--- config.mk ---
export PLATFORM = ihp-sg13g2
export DESIGN_NAME = serial_sub_ctrl
export DESIGN_NICKNAME = d
export VERILOG_FILES = /design/src/rtl/serial_sub_pkg.sv /design/src/rtl/fs_bit_cell.sv /design/src/rtl/serial_sub_ctrl.sv
export SDC_FILE = /design/constraint.sdc
export NUM_CORES = 1
export LEC_CHECK = 0
export ABC_AREA = 1
export BUFFER_PORTS_ARGS = -buffer_cell sg13g2_buf_2
export CORE_UTILIZATION = 55
export DETAILED_ROUTE_END_ITERATION = 8
export MAX_ROUTING_LAYER = Metal4
export PLACE_DENSITY = 0.81
export SLEW_MARGIN = 20
export SYNTH_ARGS = -nofsm -noshare
export SYNTH_HDL_FRONTEND = slang
export SYNTH_HIERARCHICAL = 1
export SYNTH_SLANG_ARGS = --single-unit
--- constraint.sdc ---
create_clock -name clk -period 1.6 [get_ports clk]
set_clock_uncertainty 0.2 [all_clocks]
set_input_delay 0.16 -clock clk [delete_from_list [all_inputs] [get_ports clk]]
set_output_delay 0.16 -clock clk [all_outputs]
set_load 0.05 [all_outputs]
--- src/rtl/serial_sub_pkg.sv ---
// serial_sub_pkg: shared state encoding and default operand width for the serial subtractor.
package serial_sub_pkg;
    localparam int DEFAULT_WIDTH = 8;
    typedef enum logic [1:0] {IDLE, SHIFT, DONE} state_t;
endpackage

--- src/rtl/fs_bit_cell.sv ---
// fs_bit_cell: combinational 1-bit full subtractor, d = x - y - bi with borrow-out bo.
module fs_bit_cell (
    input  logic x,
    input  logic y,
    input  logic bi,
    output logic d,
    output logic bo
);
    assign d  = x ^ y ^ bi;
    assign bo = (~x & (y | bi)) | (y & bi);
endmodule

--- src/rtl/serial_sub_ctrl.sv ---
// serial_sub_ctrl: bit-serial a - b - bin, LSB first, one bit per clock through a single cell.
// Define SERIAL_SUB_OVF_EN to add the signed-overflow output ovf.
module serial_sub_ctrl
    import serial_sub_pkg::*;
#(
    parameter int WIDTH = DEFAULT_WIDTH
) (
    input  logic             clk,
    input  logic             rst,
    input  logic             start,
    input  logic [WIDTH-1:0] a,
    input  logic [WIDTH-1:0] b,
    input  logic             bin,
    output logic             busy,
    output logic             done,
    output logic [WIDTH-1:0] diff,
`ifdef SERIAL_SUB_OVF_EN
    output logic             ovf,
`endif
    output logic             bout
);
    localparam int CW = $clog2(WIDTH) + 1;
    state_t           state;
    logic [WIDTH-1:0] sa, sb;
    logic             br;
    logic [CW-1:0]    cnt;
    logic             d, bo;
    logic [WIDTH:0]   dsh;
    fs_bit_cell u_cell (.x(sa[0]), .y(sb[0]), .bi(br), .d(d), .bo(bo));
    // new difference bit enters at the MSB; the oldest bit ends up at the LSB after WIDTH shifts
    assign dsh = {d, diff};
    always_ff @(posedge clk or posedge rst) begin
        if (rst) begin
            state <= IDLE;
            busy  <= 1'b0;
            done  <= 1'b0;
            diff  <= '0;
            bout  <= 1'b0;
`ifdef SERIAL_SUB_OVF_EN
            ovf   <= 1'b0;
`endif
            sa    <= '0;
            sb    <= '0;
            br    <= 1'b0;
            cnt   <= '0;
        end else begin
            case (state)
                IDLE: if (start) begin
                    state <= SHIFT;
                    busy  <= 1'b1;
                    sa    <= a;
                    sb    <= b;
                    br    <= bin;
                    cnt   <= '0;
                end
                SHIFT: begin
                    diff <= dsh[WIDTH:1];
                    sa   <= sa >> 1;
                    sb   <= sb >> 1;
                    br   <= bo;
                    cnt  <= cnt + 1'b1;
                    if (cnt == CW'(WIDTH - 1)) begin
                        state <= DONE;
                        done  <= 1'b1;
                        bout  <= bo;
`ifdef SERIAL_SUB_OVF_EN
                        // overflow when the borrow into the sign bit differs from the borrow out of it
                        ovf   <= br ^ bo;
`endif
                    end
                end
                DONE: begin
                    state <= IDLE;
                    busy  <= 1'b0;
                    done  <= 1'b0;
                end
                default: state <= IDLE;
            endcase
        end
    end
endmodule

--- ihp-sg13g2_excerpts/config.mk ---
# From ihp-sg13g2/config.mk (excerpt)
# The design's config.mk overrides what is set with ?=.
export DONT_USE_CELLS += \
sg13g2_lgcp_1 \
sg13g2_sighold \
sg13g2_slgcp_1 \
sg13g2_dfrbp_2
export CORE_MARGIN ?= 17.5
export PLACE_DENSITY ?= 0.65
export MIN_ROUTING_LAYER    ?= Metal2
export MAX_ROUTING_LAYER    ?= Metal5
--- ihp-sg13g2_excerpts/tech.lef ---
# From ihp-sg13g2/lef/sg13g2_tech.lef (excerpt)
LAYER Metal1
  TYPE ROUTING ;
  DIRECTION HORIZONTAL ;
  PITCH 0.42 ;
  WIDTH 0.16 ;
END Metal1
LAYER Metal2
  TYPE ROUTING ;
  DIRECTION VERTICAL ;
  PITCH 0.48 ;
  WIDTH 0.20 ;
END Metal2
LAYER Metal3
  TYPE ROUTING ;
  DIRECTION HORIZONTAL ;
  PITCH 0.42 ;
  WIDTH 0.20 ;
END Metal3
LAYER Metal4
  TYPE ROUTING ;
  DIRECTION VERTICAL ;
  PITCH 0.48 ;
  WIDTH 0.20 ;
END Metal4
LAYER Metal5
  TYPE ROUTING ;
  DIRECTION HORIZONTAL ;
  PITCH 0.42 ;
  WIDTH 0.20 ;
END Metal5
# From ihp-sg13g2/lef/sg13g2_stdcell.lef (excerpt)
SITE CoreSite
  CLASS CORE ;
  SIZE 0.48 BY 3.78 ;
END CoreSite
--- ihp-sg13g2_excerpts/setRC.tcl ---
# From ihp-sg13g2/setRC.tcl (excerpt)
# kohm/um and pF/um, for estimates until the routed wires are extracted.
set_layer_rc -layer Metal2 -resistance 2.53519E-03 -capacitance 1.69121E-04
set_layer_rc -layer Metal3 -resistance 1.54329E-03 -capacitance 1.82832E-04
set_layer_rc -layer Metal4 -resistance 6.31424E-04 -capacitance 1.66454E-04
set_layer_rc -layer Metal5 -resistance 6.84051E-04 -capacitance 8.57431E-05
set_wire_rc -signal -resistance 2.07259E-03 -capacitance 1.73072E-04
set_wire_rc -clock -resistance 2.48603E-03 -capacitance 1.44812E-04
--- ihp-sg13g2_excerpts/cells.lib ---
/* Excerpt of the cell library that the flow read, with its values unchanged. It holds, for a
   selection of cell families, the type with the most total area after synthesis (run 1). Some cells
   of the worst setup path after synthesis (run 1) are included. Delay tables are given for some
   arcs of that path. Of an arc's conditions, only those that set its delay on the path are kept.
   Everything else is left out. */
/* ihp-sg13g2/lib/sg13g2_stdcell_typ_1p20V_25C.lib */
library (sg13g2_stdcell_typ_1p20V_25C) {
  delay_model : table_lookup;
  capacitive_load_unit (1,pf);
  leakage_power_unit : "1pW";
  time_unit : "1ns";
  voltage_unit : "1V";
  input_threshold_pct_fall : 50;
  input_threshold_pct_rise : 50;
  nom_temperature : 25;
  nom_voltage : 1.2;
  output_threshold_pct_fall : 50;
  output_threshold_pct_rise : 50;
  slew_lower_threshold_pct_fall : 20;
  slew_lower_threshold_pct_rise : 20;
  slew_upper_threshold_pct_fall : 80;
  slew_upper_threshold_pct_rise : 80;
  operating_conditions (sg13g2_stdcell_typ_1p20V_25C) {
    process : 1;
    temperature : 25;
    voltage : 1.2;
  }
  lu_table_template (TIMING_DELAY_7x7ds1) {
    variable_1 : input_net_transition;
    variable_2 : total_output_net_capacitance;
  }
  cell (sg13g2_a21oi_1) {
    area : 9.072;
    cell_leakage_power : 114.477;
    pin (Y) {
      direction : "output";
      function : "!((A1*A2)+B1)";
    }
    pin (A1) {
      direction : "input";
      capacitance : 0.00301392;
      rise_capacitance : 0.00298592;
      fall_capacitance : 0.00304192;
    }
    pin (A2) {
      direction : "input";
      capacitance : 0.00304949;
      rise_capacitance : 0.00309582;
      fall_capacitance : 0.00300316;
    }
    pin (B1) {
      direction : "input";
      capacitance : 0.00287829;
      rise_capacitance : 0.0029488;
      fall_capacitance : 0.00280779;
    }
  }
  cell (sg13g2_dfrbpq_1) {
    area : 48.9888;
    cell_leakage_power : 510.516;
    pin (Q) {
      direction : "output";
      function : "IQ";
      timing () {
        related_pin : "CLK";
        timing_sense : non_unate;
        timing_type : rising_edge;
        cell_rise (TIMING_DELAY_7x7ds1) {
          index_1 ("0.0186, 0.0966, 0.174, 0.3294, 0.6408, 1.263, 2.5074");
          index_2 ("0.001, 0.0234, 0.039, 0.0648, 0.108, 0.18, 0.3");
          values ( \
            "0.156312, 0.221556, 0.264872, 0.336742, 0.456284, 0.655461, 0.98727", \
            "0.193883, 0.259702, 0.303134, 0.374646, 0.494267, 0.693571, 1.02603", \
            "0.219552, 0.28525, 0.328671, 0.400172, 0.519756, 0.718981, 1.05283", \
            "0.258003, 0.323679, 0.367198, 0.438686, 0.558207, 0.75734, 1.0894", \
            "0.313349, 0.378983, 0.422406, 0.494019, 0.613563, 0.812697, 1.14462", \
            "0.389671, 0.455303, 0.498808, 0.570266, 0.689911, 0.889149, 1.22102", \
            "0.492522, 0.55849, 0.601935, 0.673454, 0.793027, 0.992345, 1.32417" \
          );
        }
      }
    }
    pin (CLK) {
      direction : "input";
      capacitance : 0.00276968;
      rise_capacitance : 0.00296935;
      fall_capacitance : 0.00253673;
    }
    pin (D) {
      direction : "input";
      capacitance : 0.00141962;
      rise_capacitance : 0.00140953;
      fall_capacitance : 0.00142972;
    }
    pin (RESET_B) {
      direction : "input";
      capacitance : 0.00508666;
      rise_capacitance : 0.00509659;
      fall_capacitance : 0.00507838;
    }
    ff (IQ,IQN) {
      clear : "RESET_B'";
      clocked_on : "CLK";
      next_state : "D";
    }
  }
  cell (sg13g2_nand2_1) {
    area : 7.2576;
    cell_leakage_power : 81.2456;
    pin (Y) {
      direction : "output";
      function : "!(A*B)";
    }
    pin (A) {
      direction : "input";
      capacitance : 0.00288593;
      rise_capacitance : 0.00292764;
      fall_capacitance : 0.00284422;
    }
    pin (B) {
      direction : "input";
      capacitance : 0.00297812;
      rise_capacitance : 0.00309603;
      fall_capacitance : 0.0028602;
    }
  }
  cell (sg13g2_nand2_2) {
    area : 10.8864;
    pin (Y) {
      direction : "output";
      function : "!(A*B)";
      timing () {
        related_pin : "B";
        timing_sense : negative_unate;
        timing_type : combinational;
        cell_fall (TIMING_DELAY_7x7ds1) {
          index_1 ("0.0186, 0.0966, 0.174, 0.3294, 0.6408, 1.263, 2.5074");
          index_2 ("0.001, 0.0468, 0.078, 0.1296, 0.216, 0.36, 0.6");
          values ( \
            "0.0335398, 0.133185, 0.199677, 0.309473, 0.493418, 0.799786, 1.31017", \
            "0.0573555, 0.170153, 0.237361, 0.347459, 0.53152, 0.838136, 1.34871", \
            "0.0707263, 0.201703, 0.271956, 0.383336, 0.567648, 0.874229, 1.38559", \
            "0.0874377, 0.253501, 0.332187, 0.450887, 0.638709, 0.946017, 1.45676", \
            "0.109149, 0.33448, 0.431088, 0.567201, 0.771483, 1.08904, 1.60204", \
            "0.141235, 0.454795, 0.580609, 0.752435, 0.993675, 1.34648, 1.8855", \
            "0.190172, 0.620193, 0.797667, 1.02807, 1.33693, 1.76615, 2.37824" \
          );
        }
      }
    }
    pin (A) {
      direction : "input";
      capacitance : 0.00559162;
      rise_capacitance : 0.00568422;
      fall_capacitance : 0.00549903;
    }
    pin (B) {
      direction : "input";
      capacitance : 0.00571313;
      rise_capacitance : 0.00595231;
      fall_capacitance : 0.00547395;
    }
  }
  cell (sg13g2_o21ai_1) {
    area : 9.072;
    cell_leakage_power : 126.64;
    pin (Y) {
      direction : "output";
      function : "!((A1+A2)*B1)";
      timing () {
        related_pin : "B1";
        timing_sense : negative_unate;
        timing_type : combinational;
        when : "(!A1 * A2)";
        cell_rise (TIMING_DELAY_7x7ds1) {
          index_1 ("0.0186, 0.0966, 0.174, 0.3294, 0.6408, 1.263, 2.5074");
          index_2 ("0.001, 0.0234, 0.039, 0.0648, 0.108, 0.18, 0.3");
          values ( \
            "0.0262113, 0.103863, 0.156151, 0.242507, 0.386914, 0.627693, 1.0289", \
            "0.049992, 0.147256, 0.200681, 0.287231, 0.43188, 0.672791, 1.0747", \
            "0.0625123, 0.18345, 0.241251, 0.329751, 0.474512, 0.715363, 1.11694", \
            "0.0802571, 0.241576, 0.311932, 0.411152, 0.56194, 0.803997, 1.20556", \
            "0.103777, 0.328262, 0.421662, 0.547293, 0.722422, 0.979961, 1.38616", \
            "0.13537, 0.446501, 0.576663, 0.744918, 0.972709, 1.28196, 1.72688", \
            "0.176977, 0.604649, 0.788552, 1.02673, 1.33513, 1.7471, 2.29607" \
          );
        }
      }
    }
    pin (A1) {
      direction : "input";
      capacitance : 0.00337155;
      rise_capacitance : 0.00346418;
      fall_capacitance : 0.00327892;
    }
    pin (A2) {
      direction : "input";
      capacitance : 0.0033406;
      rise_capacitance : 0.00352754;
      fall_capacitance : 0.00315366;
    }
    pin (B1) {
      direction : "input";
      capacitance : 0.00320963;
      rise_capacitance : 0.00329962;
      fall_capacitance : 0.00311964;
    }
  }
}
* Yosys cells after proc, flatten, opt, wreduce, memory -nomap -nowiden
Index checks and enable logic that the tools add are counted.
** Operators by class
- Multiplexer cells :: 15
- $add $sub $neg :: 1
- Bitwise gates (word level) :: 7
- Eq/ne operators :: 5
- Reductions and logical operators :: 9
** Operators by type and width (count)
- $pmux W8 S2 :: 2
- $mux W8 :: 2
- $reduce_and A2 Y1 :: 5
- $pmux W4 S2 :: 1
- $pmux W1 S2 :: 3
- $reduce_bool A2 Y1 :: 3
- $add A4 B1 Y4 const B :: 1
- $eq A4 B3 Y1 const B :: 1
- $mux W2 :: 2
- $mux W4 :: 1
- $ne A2 B2 Y1 const B :: 2
- $pmux W2 S2 :: 1
- $mux W1 :: 3
- $and A1 B1 Y1 :: 2
- $eq A2 B1 Y1 const B :: 1
- $eq A2 B2 Y1 const B :: 1
- $logic_not A2 Y1 :: 1
- $or A1 B1 Y1 :: 2
- $xor A1 B1 Y1 :: 2
- $not A1 Y1 :: 1
** Storage, ports and cells
- Output and inout bits :: 11
- Register bits :: 34
- Input port bits :: 20
- Logic and storage cells :: 46

* Longest topological paths before layout
Gate-level depths: netlist (run 1).
- Depth after elaboration :: 4
- Depth in mapped cells :: 6

* Cells and area by module
Netlist (run 1), hierarchy kept.
** By module, submodules not included
- serial_sub_ctrl :: instances 1, cells each 153, seq. area each 1665.6 sq um, area each 2796.0 sq um
- fs_bit_cell :: instances 1, cells each 12, seq. area each 0.0 sq um, area each 96.2 sq um

* Worst setup path before layout (run 1)
OpenSTA, ideal clock, no wires.
- Kind :: register to register
- Start point :: register state[0]
- End point :: register br
- Path buffers :: 2
- Arrival time :: 0.590 ns
- Path slack :: 0.685 ns
- Data required time :: 1.275 ns
- Stages on the path, launching flop included :: 6
- Cell sequence :: dfrbpq_1 -> nand2_2 -> buf_8 -> buf_8 -> o21ai_1 -> a21oi_1
** On the way
- Longest elaborated chain between the ends :: 3
- Elaborated cells between the ends (all ways) :: 6
** Ends and longest elaborated chain
- from (decl) :: line serial_sub_ctrl.sv:23 : state_t state;
- from (signal assigned) :: line serial_sub_ctrl.sv:34 : state <= IDLE;
- from (signal assigned) :: line serial_sub_ctrl.sv:49 : state <= SHIFT;
- from (signal assigned) :: line serial_sub_ctrl.sv:63 : state <= DONE;
- $eq A2 B1 Y1 or $logic_not A2 Y1 (tied branches) :: line serial_sub_ctrl.sv:47 : case (state)
- $reduce_bool A2 Y1 (no source line) or $ne A2 B2 Y1 (tied branches)
- $reduce_and A2 Y1 (no source line)
- to (signal assigned) :: line serial_sub_ctrl.sv:53 : br <= bin;
- to (signal assigned) :: line serial_sub_ctrl.sv:60 : br <= bo;
- to (decl) :: line serial_sub_ctrl.sv:25 : logic br;
Parallel ways exist; a longest one is shown, timed or not.
A chain may end at the register's enable or synchronous reset.

* Worst setup path after layout (run 1)
- Start point :: register state[1]
- End point :: register sb[2]
** On the way
- Longest elaborated chain between the ends :: 3
- Elaborated cells between the ends (all ways) :: 6
** Ends and longest elaborated chain
- $eq A2 B1 Y1 or $logic_not A2 Y1 (tied branches) :: line serial_sub_ctrl.sv:47
- $reduce_bool A2 Y1 (no source line) or $ne A2 B2 Y1 (tied branches)
- $reduce_and A2 Y1 (no source line)
- to (signal assigned) :: line serial_sub_ctrl.sv:59 : sb <= sb >> 1;
- to (decl) :: line serial_sub_ctrl.sv:24 : logic [WIDTH-1:0] sa, sb;
Parallel ways exist; a longest one is shown, timed or not.

* Use of the excerpt's cells after synthesis (run 1)
** Instances and area
- dfrbpq_1 :: count 34, area of all instances 1665.6 sq um
- o21ai_1 :: count 23, area of all instances 208.7 sq um
- a21oi_1 :: count 20, area of all instances 181.4 sq um
- nand2_1 :: count 25, area of all instances 181.4 sq um
- nand2_2 :: count 6, area of all instances 65.3 sq um
- other types (11) :: count 57, area of all instances 589.7 sq um
- total :: count 165, area of all instances 2892.2 sq um

* Slew, load and delay along the worst setup path after synthesis (run 1)
OpenSTA, ideal clock, no wires.
** Launch
- Kind :: register to register
- Launch clock arrival :: 0.0000 ns
** Arc by arc
- dfrbpq_1 :: timing arc CLK to Q, edges rise to rise, input transition 0.0000 ns, output load 0.0147 pF, arc delay 0.1872 ns, output arrival 0.1872 ns
- nand2_2 :: timing arc B to Y, edges rise to fall, input transition 0.0698 ns, output load 0.0249 pF, arc delay 0.1058 ns, output arrival 0.2930 ns
- buf_8 :: timing arc A to X, edges fall to fall, input transition 0.0877 ns, output load 0.0530 pF, arc delay 0.1145 ns, output arrival 0.4076 ns
- buf_8 :: timing arc A to X, edges fall to fall, input transition 0.0371 ns, output load 0.0312 pF, arc delay 0.0826 ns, output arrival 0.4901 ns
- o21ai_1 :: timing arc B1 to Y, edges fall to rise, input transition 0.0278 ns, output load 0.0030 pF, arc delay 0.0361 ns, output arrival 0.5262 ns
- a21oi_1 :: timing arc A1 to Y, edges rise to fall, input transition 0.0778 ns, output load 0.0014 pF, arc delay 0.0636 ns, output arrival 0.5898 ns
** End of the path
- Arrival time :: 0.5898 ns
- Data required time :: 1.2749 ns
- Path slack :: 0.6851 ns

==> results.yml, run 1 <==
sta:
  setup_violations: 0
  period_minus_slack_ns: 1.201
  finalHoldViolCount: 0
  timing.fmax_ghz: 0.8328
  drv_fanout: 0
  fin_crit_sh_pct: 75.04
  slew_headroom_pct: 91.52
  rsz0062_at_grt: "false"
  setup_tns_ns: 0
  maxSlewViolCount: 0
  tightest_slew_ns: 0.2127
die:
  nWellTaps: 0
  num_rows: 18
  initial_core_util_pct: 59.04
  die_width_um: 107.5
  ios: 31
  dieArea_um2: 11560
  core_area_um2: 4899
  fp.dieH_um: 107.5
synthesis:
  ys_seq_area_share_pct: 57.59
  synth_nets: 185
  synth_area_um2: 2892
  ys_types: 16
  yosys-top-cells-area: "dfrbpq_1 58%, o21ai_1 7.2%, a21oi_1 6.3%, nand2_1 6.3%, buf_8 4.9%"
  synth_flop_cell: "dfrbpq_1"
  synth.top_cell.area_share_pct: 57.59
  yosysMostFrequentCell: "dfrbpq_1"
  synth_top_area_cell: "dfrbpq_1"
  synth_common_cells: "34 x dfrbpq_1, 25 x nand2_1, 23 x o21ai_1, 20 x a21oi_1, 19 x nor2_1"
  yosysWarnings: 4
  ys_seq_elements: 34
  avgSynthCellArea_um2: 17.53
  syn_inst: 165
worst_setup_path:
  required_ns: 1.49
  rrSetupSlack_ns: 0.40
  worst_setup_path_end_kind: "flip-flop"
  rr_endpoint: "sb[2]$_DFFE_PP0P_"
  crit_top_cell: "buf_1"
  cp_num_buf_inv: 3
  start_kind: "flip-flop"
  ff2ff_path_depth: 6
  crit_path_end: "sb[2]$_DFFE_PP0P_"
  path_delay_family: "buffers and inverters"
  crit_chain: "inv_4 > nand2_2 > buf_1 > buf_1 > o21ai_1 > a21oi_1"
  worstPathArrival_ns: 1.09
  cp_slowest_cell: "buf_1"
  cp.depth: 6
  reg2reg_from: "state[1]$_DFFE_PP0P_"
  cp_slowest_stage_delay_ns: 0.21
  crit_fanout: 8
  worstSetupPathType: "reg -> reg"
  crit_path_start: "state[1]$_DFFE_PP0P_"
clock_network:
  insertion_delay_ns: 0.22
  clock_sinks: 34
  cts_max_path_buffers: 2
  cts-htree-levels: 3
  cts-root-buf: "buf_4"
  numCtsBuffers: 9
  clkTransAtPathRegs_ns: 0.04
  cts_tree: "built"
pwr:
  total_power_mw: 3.450
  power_per_cell_area_nw_per_um2: 982.0
  vdd_ir_drop_max_mv: 5.468
  leakage_nw: 107.0
drt:
  wl_metal3_um: 2113
  firstDrtPassIters: 4
  ant_nets: 0
  wl_um: 5275
  drtIter0Drc: 120
  wl_metal2_um: 2846
  wl_metal4_um: 315
  drc_errors: 0
  wl_per_cell_um: 22.84
  vias: 1352
  viasPerCell: 5.853
grt:
  grt_pass1_vias: 1411
  antenna_found_initial: 0
  track_usage_pct: 9.977
  grt_pass1_wl_um: 8848
  grt.overflow.total: 0
  grt_max_degree: 9
place:
  globalplace.congestion: 0.6090
  dp_hpwl_um: 3967
  dp_cells: 202
  io_buffer_count: 30
  dpl_cell_area_um2: 3121
layout:
  fin_cells: 231
  fin_nets: 247
  syn_to_final_growth_pct: 21.46
  final_area_um2: 3513
  drive_gt1_share_pct: 23.38
  n_antenna_cell: 0
status:
  status: "finished clean"
run:
  cap_violations: 0
min_path:
  hold_path.class: "in -> reg"
[worst register-to-register path: stages (launching register included)]
cell	delay [ns]
dfrbpq_1	0.20
inv_4	0.04
nand2_2	0.05
buf_1	0.18
buf_1	0.21
o21ai_1	0.11
a21oi_1	0.09
[worst min path at each step]
| stage | startpoint | endpoint | slack [ns] | depth (start not counted) |
|---|---|---|---|---|
| 3_5_place_dp | cnt[1]$_DFFE_PP0P_ | cnt[1]$_DFFE_PP0P_ | 0.09 | 2 |
| 5_1_grt | b[1] | sb[1]$_DFFE_PP0P_ | 0.006 | 3 |
| 4_1_cts | b[1] | sb[1]$_DFFE_PP0P_ | 0.0007 | 3 |
| 2_1_floorplan | a[7] | sa[7]$_DFFE_PP0P_ | 0.06 | 2 |
| 3_3_place_gp | bout$_DFFE_PP0P_ | bout$_DFFE_PP0P_ | 0.08 | 2 |
| 6_report | b[1] | sb[1]$_DFFE_PP0P_ | 0.005 | 3 |
[layer usage]
metal   part of all wire (%)  global-route usage, %  up-vias
Metal1                     -                      -      695
Metal2                    54                  19.12      594
Metal3                    40                  10.19       63
Metal4                   6.0                 0.5537        0
Metal5                     0                      -        -
[logic make-up (layout without fill, tap and decap cells)]
logic type / count (synthesis) / in the layout / synth area share (%)
and+or+nand+nor: 59 / 59 / 16.25
AOI/OAI and AO/OA: 43 / 43 / 13.49
DFF: 34 / 34 / 57.59
buffers and inverters: 23 / 89 / 8.908
muxes: 6 / 6 / 3.764
[cell usage in the layout (no fill, tap or decap)]
cell,netlist,routed
inv_1,12,18
nor2_1,19,19
a21oi_1,20,20
nand3_1,5,5
o21ai_1,23,23
nand2_2,6,6
nand2_1,25,25
inv_2,2,2
buf_4,1,10
inv_4,2,2
nor3_1,1,1
nor2_2,2,2
buf_1,0,11
nand2b_1,1,1
buf_2,0,32
dfrbpq_1,34,34
mux2_1,6,6
dlygate4sd3_1,0,14
[layout make-up]
| cell class | count | area, µm² |
|---|---|---|
| fill | 240 | 1386 |
| inverter | 16 | 101.6 |
| timing repair buffer | 58 | 613.3 |
| multi-input combinational | 108 | 968.9 |
| clock inverter | 6 | 32.66 |
| sequential | 34 | 1666 |
| clock buffer | 9 | 130.6 |
[metrics by stage]
step | hold WS, ns | util (%) | setup slack (ns)
2_1_floorplan | 0.05937 | - | 0.4425
3_3_place_gp | 0.07922 | 63.70 | 0.4377
3_5_place_dp | 0.08925 | 63.70 | 0.4001
4_1_cts | 0.0006709 | 71.70 | 0.3961
5_1_grt | 0.005559 | 71.70 | 0.3213
6_report | 0.005373 | 71.70 | 0.3993
[sequential cells by signal, summed over array words and instances, names as in the netlist]
| register | flops |
|---|---|
| sb | 8 |
| sa | 8 |
| diff | 8 |
| cnt | 4 |
| state | 2 |
| bout | 1 |
| br | 1 |
| done | 1 |
| busy | 1 |
[power by group]
part	total (mW)	internal, mW	switching [mW]
clock network	0.426	0.217	0.209
logic	1.15	0.417	0.737
registers	1.87	1.71	0.156
total	3.45	2.35	1.10
[repair_timing]
action / 4_1_cts / 5_1_grt
setup buffers: 0 / 0
hold buffers: 14 / 0
endpoints found under the hold margin: 14 / 0
gates resized for setup: 0 / 0
(Power assumes the default switching activity.)
==> run 2, diff against run 1 <==
clock period = 1.21 ns   (was 1.6 ns; I/O delays follow)
==> results.yml, run 2 (synthesis results as in run 1) <==
status:
  status: "finished clean"
layout:
  drive_gt1_share_pct: 24.28
  reg_top3: "diff x8, sa x8, sb x8"
  n_antenna_cell: 0
  final_cell_mix: "34 x dfrbpq_1, 34 x buf_2, 25 x nand2_1"
  seqCellArea_um2: 1666
  fill_cells: 218
  finish.utilization_pct: 75.11
  multi_input_area_um2: 968.9
  syn_to_final_growth_pct: 27.23
  fin_nets: 259
clock_network:
  numCtsBuffers: 9
  cts-root-buf: "buf_4"
  insertion_delay_ns: 0.22
  clkTransAtPathRegs_ns: 0.05
  clock_sinks: 34
  cts_max_path_buffers: 2
  cts_tree: "built"
  cts-htree-levels: 3
place:
  globalplace.congestion: 0.6065
  io_buffer_count: 30
  dp_hpwl_um: 3950
min_path:
  hold_path.class: "in -> async"
pwr:
  power_per_cell_area_nw_per_um2: 1253
  leakage_nw: 102.7
  p_seq_share_pct: 53.9
  p_int_mw: 3.146
  netSwitchingFraction_pct: 31.74
  clkPwrFrac_pct: 12.2
  combPwrFrac_pct: 34.0
  vdd_ir_drop_max_mv: 13.32
  p_switching_mw: 1.463
grt:
  grt_pass1_vias: 1392
  grt.overflow.total: 0
  track_usage_pct: 9.861
  grt_max_degree: 9
  antenna_found_initial: 0
  grt_pass1_wl_um: 8762
die:
  die_width_um: 107.5
  core_area_um2: 4899
  nWellTaps: 0
  initial_core_util_pct: 59.04
  num_rows: 18
  dieArea_um2: 11560
  fp.dieH_um: 107.5
  ios: 31
worst_setup_path:
  cp_slowest_cell: "dlygate4sd3_1"
  crit_fanout: 8
  crit_chain: "dlygate4sd3_1 > buf_2 > nand2_2 > buf_1 > o21ai_1 > a21oi_1"
  required_ns: 1.11
  worstPathArrival_ns: 1.04
  worst_setup_path_end_kind: "flip-flop"
  worstSetupPathType: "in -> reg"
  cp_slowest_stage_delay_ns: 0.34
  start_kind: "primary input"
drt:
  firstDrtPassIters: 4
  ant_nets: 0
  wl_per_cell_um: 22.23
  wl_um: 5402
  viasPerCell: 5.609
  drc_errors: 0
  vias: 1363
  drtIter0Drc: 88
sta:
  finalHoldViolCount: 0
  tightest_slew_ns: 0.2081
  setup_tns_ns: 0
  maxSlewViolCount: 0
  period_minus_slack_ns: 1.139
  drv_fanout: 0
  setup_violations: 0
  slew_headroom_pct: 91.70
  timing.fmax_ghz: 0.8782
  rsz0062_at_grt: "false"
  fin_crit_sh_pct: 94.11
run:
  cap_violations: 0
run 2: power by group through the flow:
| stage | registers [mW] | logic (mW) | clock network (mW) |
|---|---|---|---|
| after floorplan | 2.73 | 0.968 | 0 |
| after global placement | 2.48 | 1.42 | 0 |
| after detailed placement | 2.50 | 1.49 | 0 |
| after CTS | 2.49 | 1.53 | 0.565 |
| after global routing | 2.54 | 1.72 | 0.620 |
| final | 2.48 | 1.57 | 0.560 |
run 2: stage by stage:
stage / area [µm²] / power (mW) / std cells / hold slack (ns) / setup slack (ns)
final: 3680 / 4.609 / 243 / 0.07783 / 0.07125
after global routing: 3680 / 4.879 / 243 / 0.07645 / 0.01634
after CTS: 3645 / 4.582 / 239 / 0.07570 / 0.03649
after detailed placement: 3188 / 3.991 / 206 / 0.07733 / 0.06542
after global placement: 3188 / 3.900 / 206 / 0.07630 / 0.1394
after floorplan: 2892 / 3.703 / 165 / 0.02037 / 0.09151
run 2: path summary, 6_finish.rpt:
path / start / end / slack (ns) / depth (start not counted)
max: start / sa[5]$_DFFE_PP0P_ / 0.07 / 6
min: rst / sb[5]$_DFFE_PP0P_ / 0.08 / 2
max reg2reg: state[0]$_DFFE_PP0P_ / sa[5]$_DFFE_PP0P_ / 0.11 / 5
min reg2reg: bout$_DFFE_PP0P_ / bout$_DFFE_PP0P_ / 0.09 / 2
max in group asynchronous: rst / br$_DFFE_PP0P_ / 0.57 / 3
min in group clk: bout$_DFFE_PP0P_ / bout$_DFFE_PP0P_ / 0.09 / 2
run 2: final cells by class:
class | instances | area share (%)
flip-flops and latches | 34 | 45.27
multi-input cells | 108 | 26.33
repair buffers | 70 | 21.20
clock buffers | 9 | 3.550
inverters | 16 | 2.761
clock inverters | 6 | 0.8876
run 2: timing repair:
item,4_1_cts,5_1_grt
hold buffers,18,0
gates resized for setup,0,3
setup buffers,0,4
setup endpoints to repair,0,7
hold endpoints to repair,17,0
run 2: per-layer routing:
layer   vias up  track usage [%]  routed length (µm)
Metal5        -                -                   0
Metal4        0           0.2981                 261
Metal3       39            9.864                2080
Metal2      605            19.42                3059
Metal1      719                -                   -
run 2: critical path: cells and delay by family:
family          cells  cell delay, ns
compound gates      2            0.21
buf+inv             3            0.59
simple gates        1            0.10
==> run 3, diff against run 2 <==
clock period = 1.2 ns   (was 1.21 ns; I/O delays follow)
==> results.yml, run 3 (synthesis results as in run 1) <==
sta:
  maxSlewViolCount: 0
  timing.fmax_ghz: 0.9104
  period_minus_slack_ns: 1.098
  rsz0062_at_grt: "false"
  setup_violations: 0
  tightest_slew_ns: 0.1825
  worst_slack_ns: 0.1016
  setup_tns_ns: 0
  fin_crit_sh_pct: 91.54
  drv_fanout: 0
  finalHoldViolCount: 0
  slew_headroom_pct: 92.72
drt:
  wl_per_cell_um: 22.47
  routed.top_layer: "Metal4"
  firstDrtPassIters: 4
  drtIter0Drc: 91
  wl_metal2_um: 2869
  ant_nets: 0
  vias: 1341
  wl_metal4_um: 238
  drc_errors: 0
  viasPerCell: 5.682
  wl_um: 5302
  wl_metal3_um: 2195
grt:
  grt_pass1_wl_um: 8582
  grt_max_degree: 9
  antenna_found_initial: 0
  grt_pass1_vias: 1381
  grt.overflow.total: 0
  track_usage_pct: 9.681
layout:
  n_antenna_cell: 0
  layout_commonest_cell: "dfrbpq_1"
  fin_cells: 236
  fin_nets: 252
  drive_gt1_share_pct: 23.31
  final_area_um2: 3578
  finish.utilization_pct: 73.04
  reg_top3: "diff x8, sa x8, sb x8"
  syn_to_final_growth_pct: 23.71
  final_cell_mix: "34 x dfrbpq_1, 33 x buf_2, 25 x nand2_1"
worst_setup_path:
  crit_fanout: 8
  required_ns: 1.09
  ff2ff_path_depth: 5
  rrSetupSlack_ns: 0.10
  reg2reg_from: "state[0]$_DFFE_PP0P_"
  worstPathArrival_ns: 0.99
  worst_setup_path_end_kind: "flip-flop"
  rr_endpoint: "sb[3]$_DFFE_PP0P_"
  worstSetupPathType: "reg -> reg"
  start_kind: "flip-flop"
pwr:
  clkPwrFrac_pct: 12.1
  leakage_nw: 106.1
  p_switching_mw: 1.455
  combPwrFrac_pct: 33.5
  vdd_ir_drop_max_mv: 7.468
  p_int_mw: 3.146
  netSwitchingFraction_pct: 31.62
  p_seq_share_pct: 54.4
  power_per_cell_area_nw_per_um2: 1286
clock_network:
  clock_sinks: 34
  cts-root-buf: "buf_4"
  cts_tree: "built"
  insertion_delay_ns: 0.22
  clkTransAtPathRegs_ns: 0.04
  postCtsSetupBuffers: 0
  cts_max_path_buffers: 2
  cts-htree-levels: 3
  numCtsBuffers: 9
place:
  dp_hpwl_um: 3926
  io_buffer_count: 30
  place_ws_ns: 0.05625
  dp_cells: 204
  globalplace.congestion: 0.5956
  dpl_cell_area_um2: 3130
die:
  core_area_um2: 4899
  num_rows: 18
  dieArea_um2: 11560
  die_width_um: 107.5
  initial_core_util_pct: 59.04
  fp.dieH_um: 107.5
  ios: 31
  nWellTaps: 0
status:
  status: "finished clean"
min_path:
  hold_path.class: "in -> reg"
  min_from: "start"
  hold_path_depth: 5
  holdPathEnd: "sa[7]$_DFFE_PP0P_"
run:
  cap_violations: 0
[run 3: cell count changes in the layout (fill, tap and decap cells not counted), sizes merged]
cell	delta
buf	-6
dlygate4sd3	-1
[run 3: metal layers]
metal	GRT usage (%)	vias up
Metal5	-	-
Metal4	0	0
Metal3	10.29	41
Metal2	18.57	596
Metal1	-	704
[run 3: worst max-delay path, stage by stage, from the launching register on]
cell	delay, ns
dfrbpq_1	0.22
nand2_2	0.14
inv_4	0.07
buf_1	0.17
nand2_1	0.09
a21oi_1	0.09
[run 3: area by class of cell]
class,count,area (µm²)
inverters,16,101.6
repair buffers,63,678.6
multi-input cells,108,968.9
clock inverters,6,32.66
fillers,228,1321
flip-flops and latches,34,1666
clock buffers,9,130.6
[run 3: per-stage QoR]
step / hold WS (ns) / total power, mW
2_1_floorplan: 0.01937 / 3.733
3_3_place_gp: 0.07856 / 3.919
3_5_place_dp: 0.09088 / 4.017
4_1_cts: 0.002385 / 4.609
5_1_grt: 0.02676 / 4.870
6_report: 0.01701 / 4.601
[run 3: power groups by stage]
stage / combinational (mW) / clock (mW) / sequential (mW)
floorplan: 0.976 / 0 / 2.76
detailed placement: 1.50 / 0 / 2.52
global route: 1.70 / 0.619 / 2.55
finish: 1.54 / 0.558 / 2.50
global placement: 1.42 / 0 / 2.50
CTS: 1.53 / 0.569 / 2.51
[run 3: worst max-delay path by stage]
stage	startpoint	to	slack [ns]	cells after the start
floorplan	rst	bout$_DFFE_PP0P_	0.08	1
global placement	state[1]$_DFFE_PP0P_	sa[2]$_DFFE_PP0P_	0.13	6
detailed placement	state[0]$_DFFE_PP0P_	sa[4]$_DFFE_PP0P_	0.06	5
CTS	state[1]$_DFFE_PP0P_	sa[1]$_DFFE_PP0P_	0.04	6
global route	state[0]$_DFFE_PP0P_	sb[3]$_DFFE_PP0P_	0.009	5
finish	state[0]$_DFFE_PP0P_	sb[3]$_DFFE_PP0P_	0.10	5
[run 3: repair_timing]
item                                    CTS  global route
resized for setup                         0             2
endpoints found under the hold margin    17             0
endpoints found under the setup margin    0             8
hold buffers                             17             0
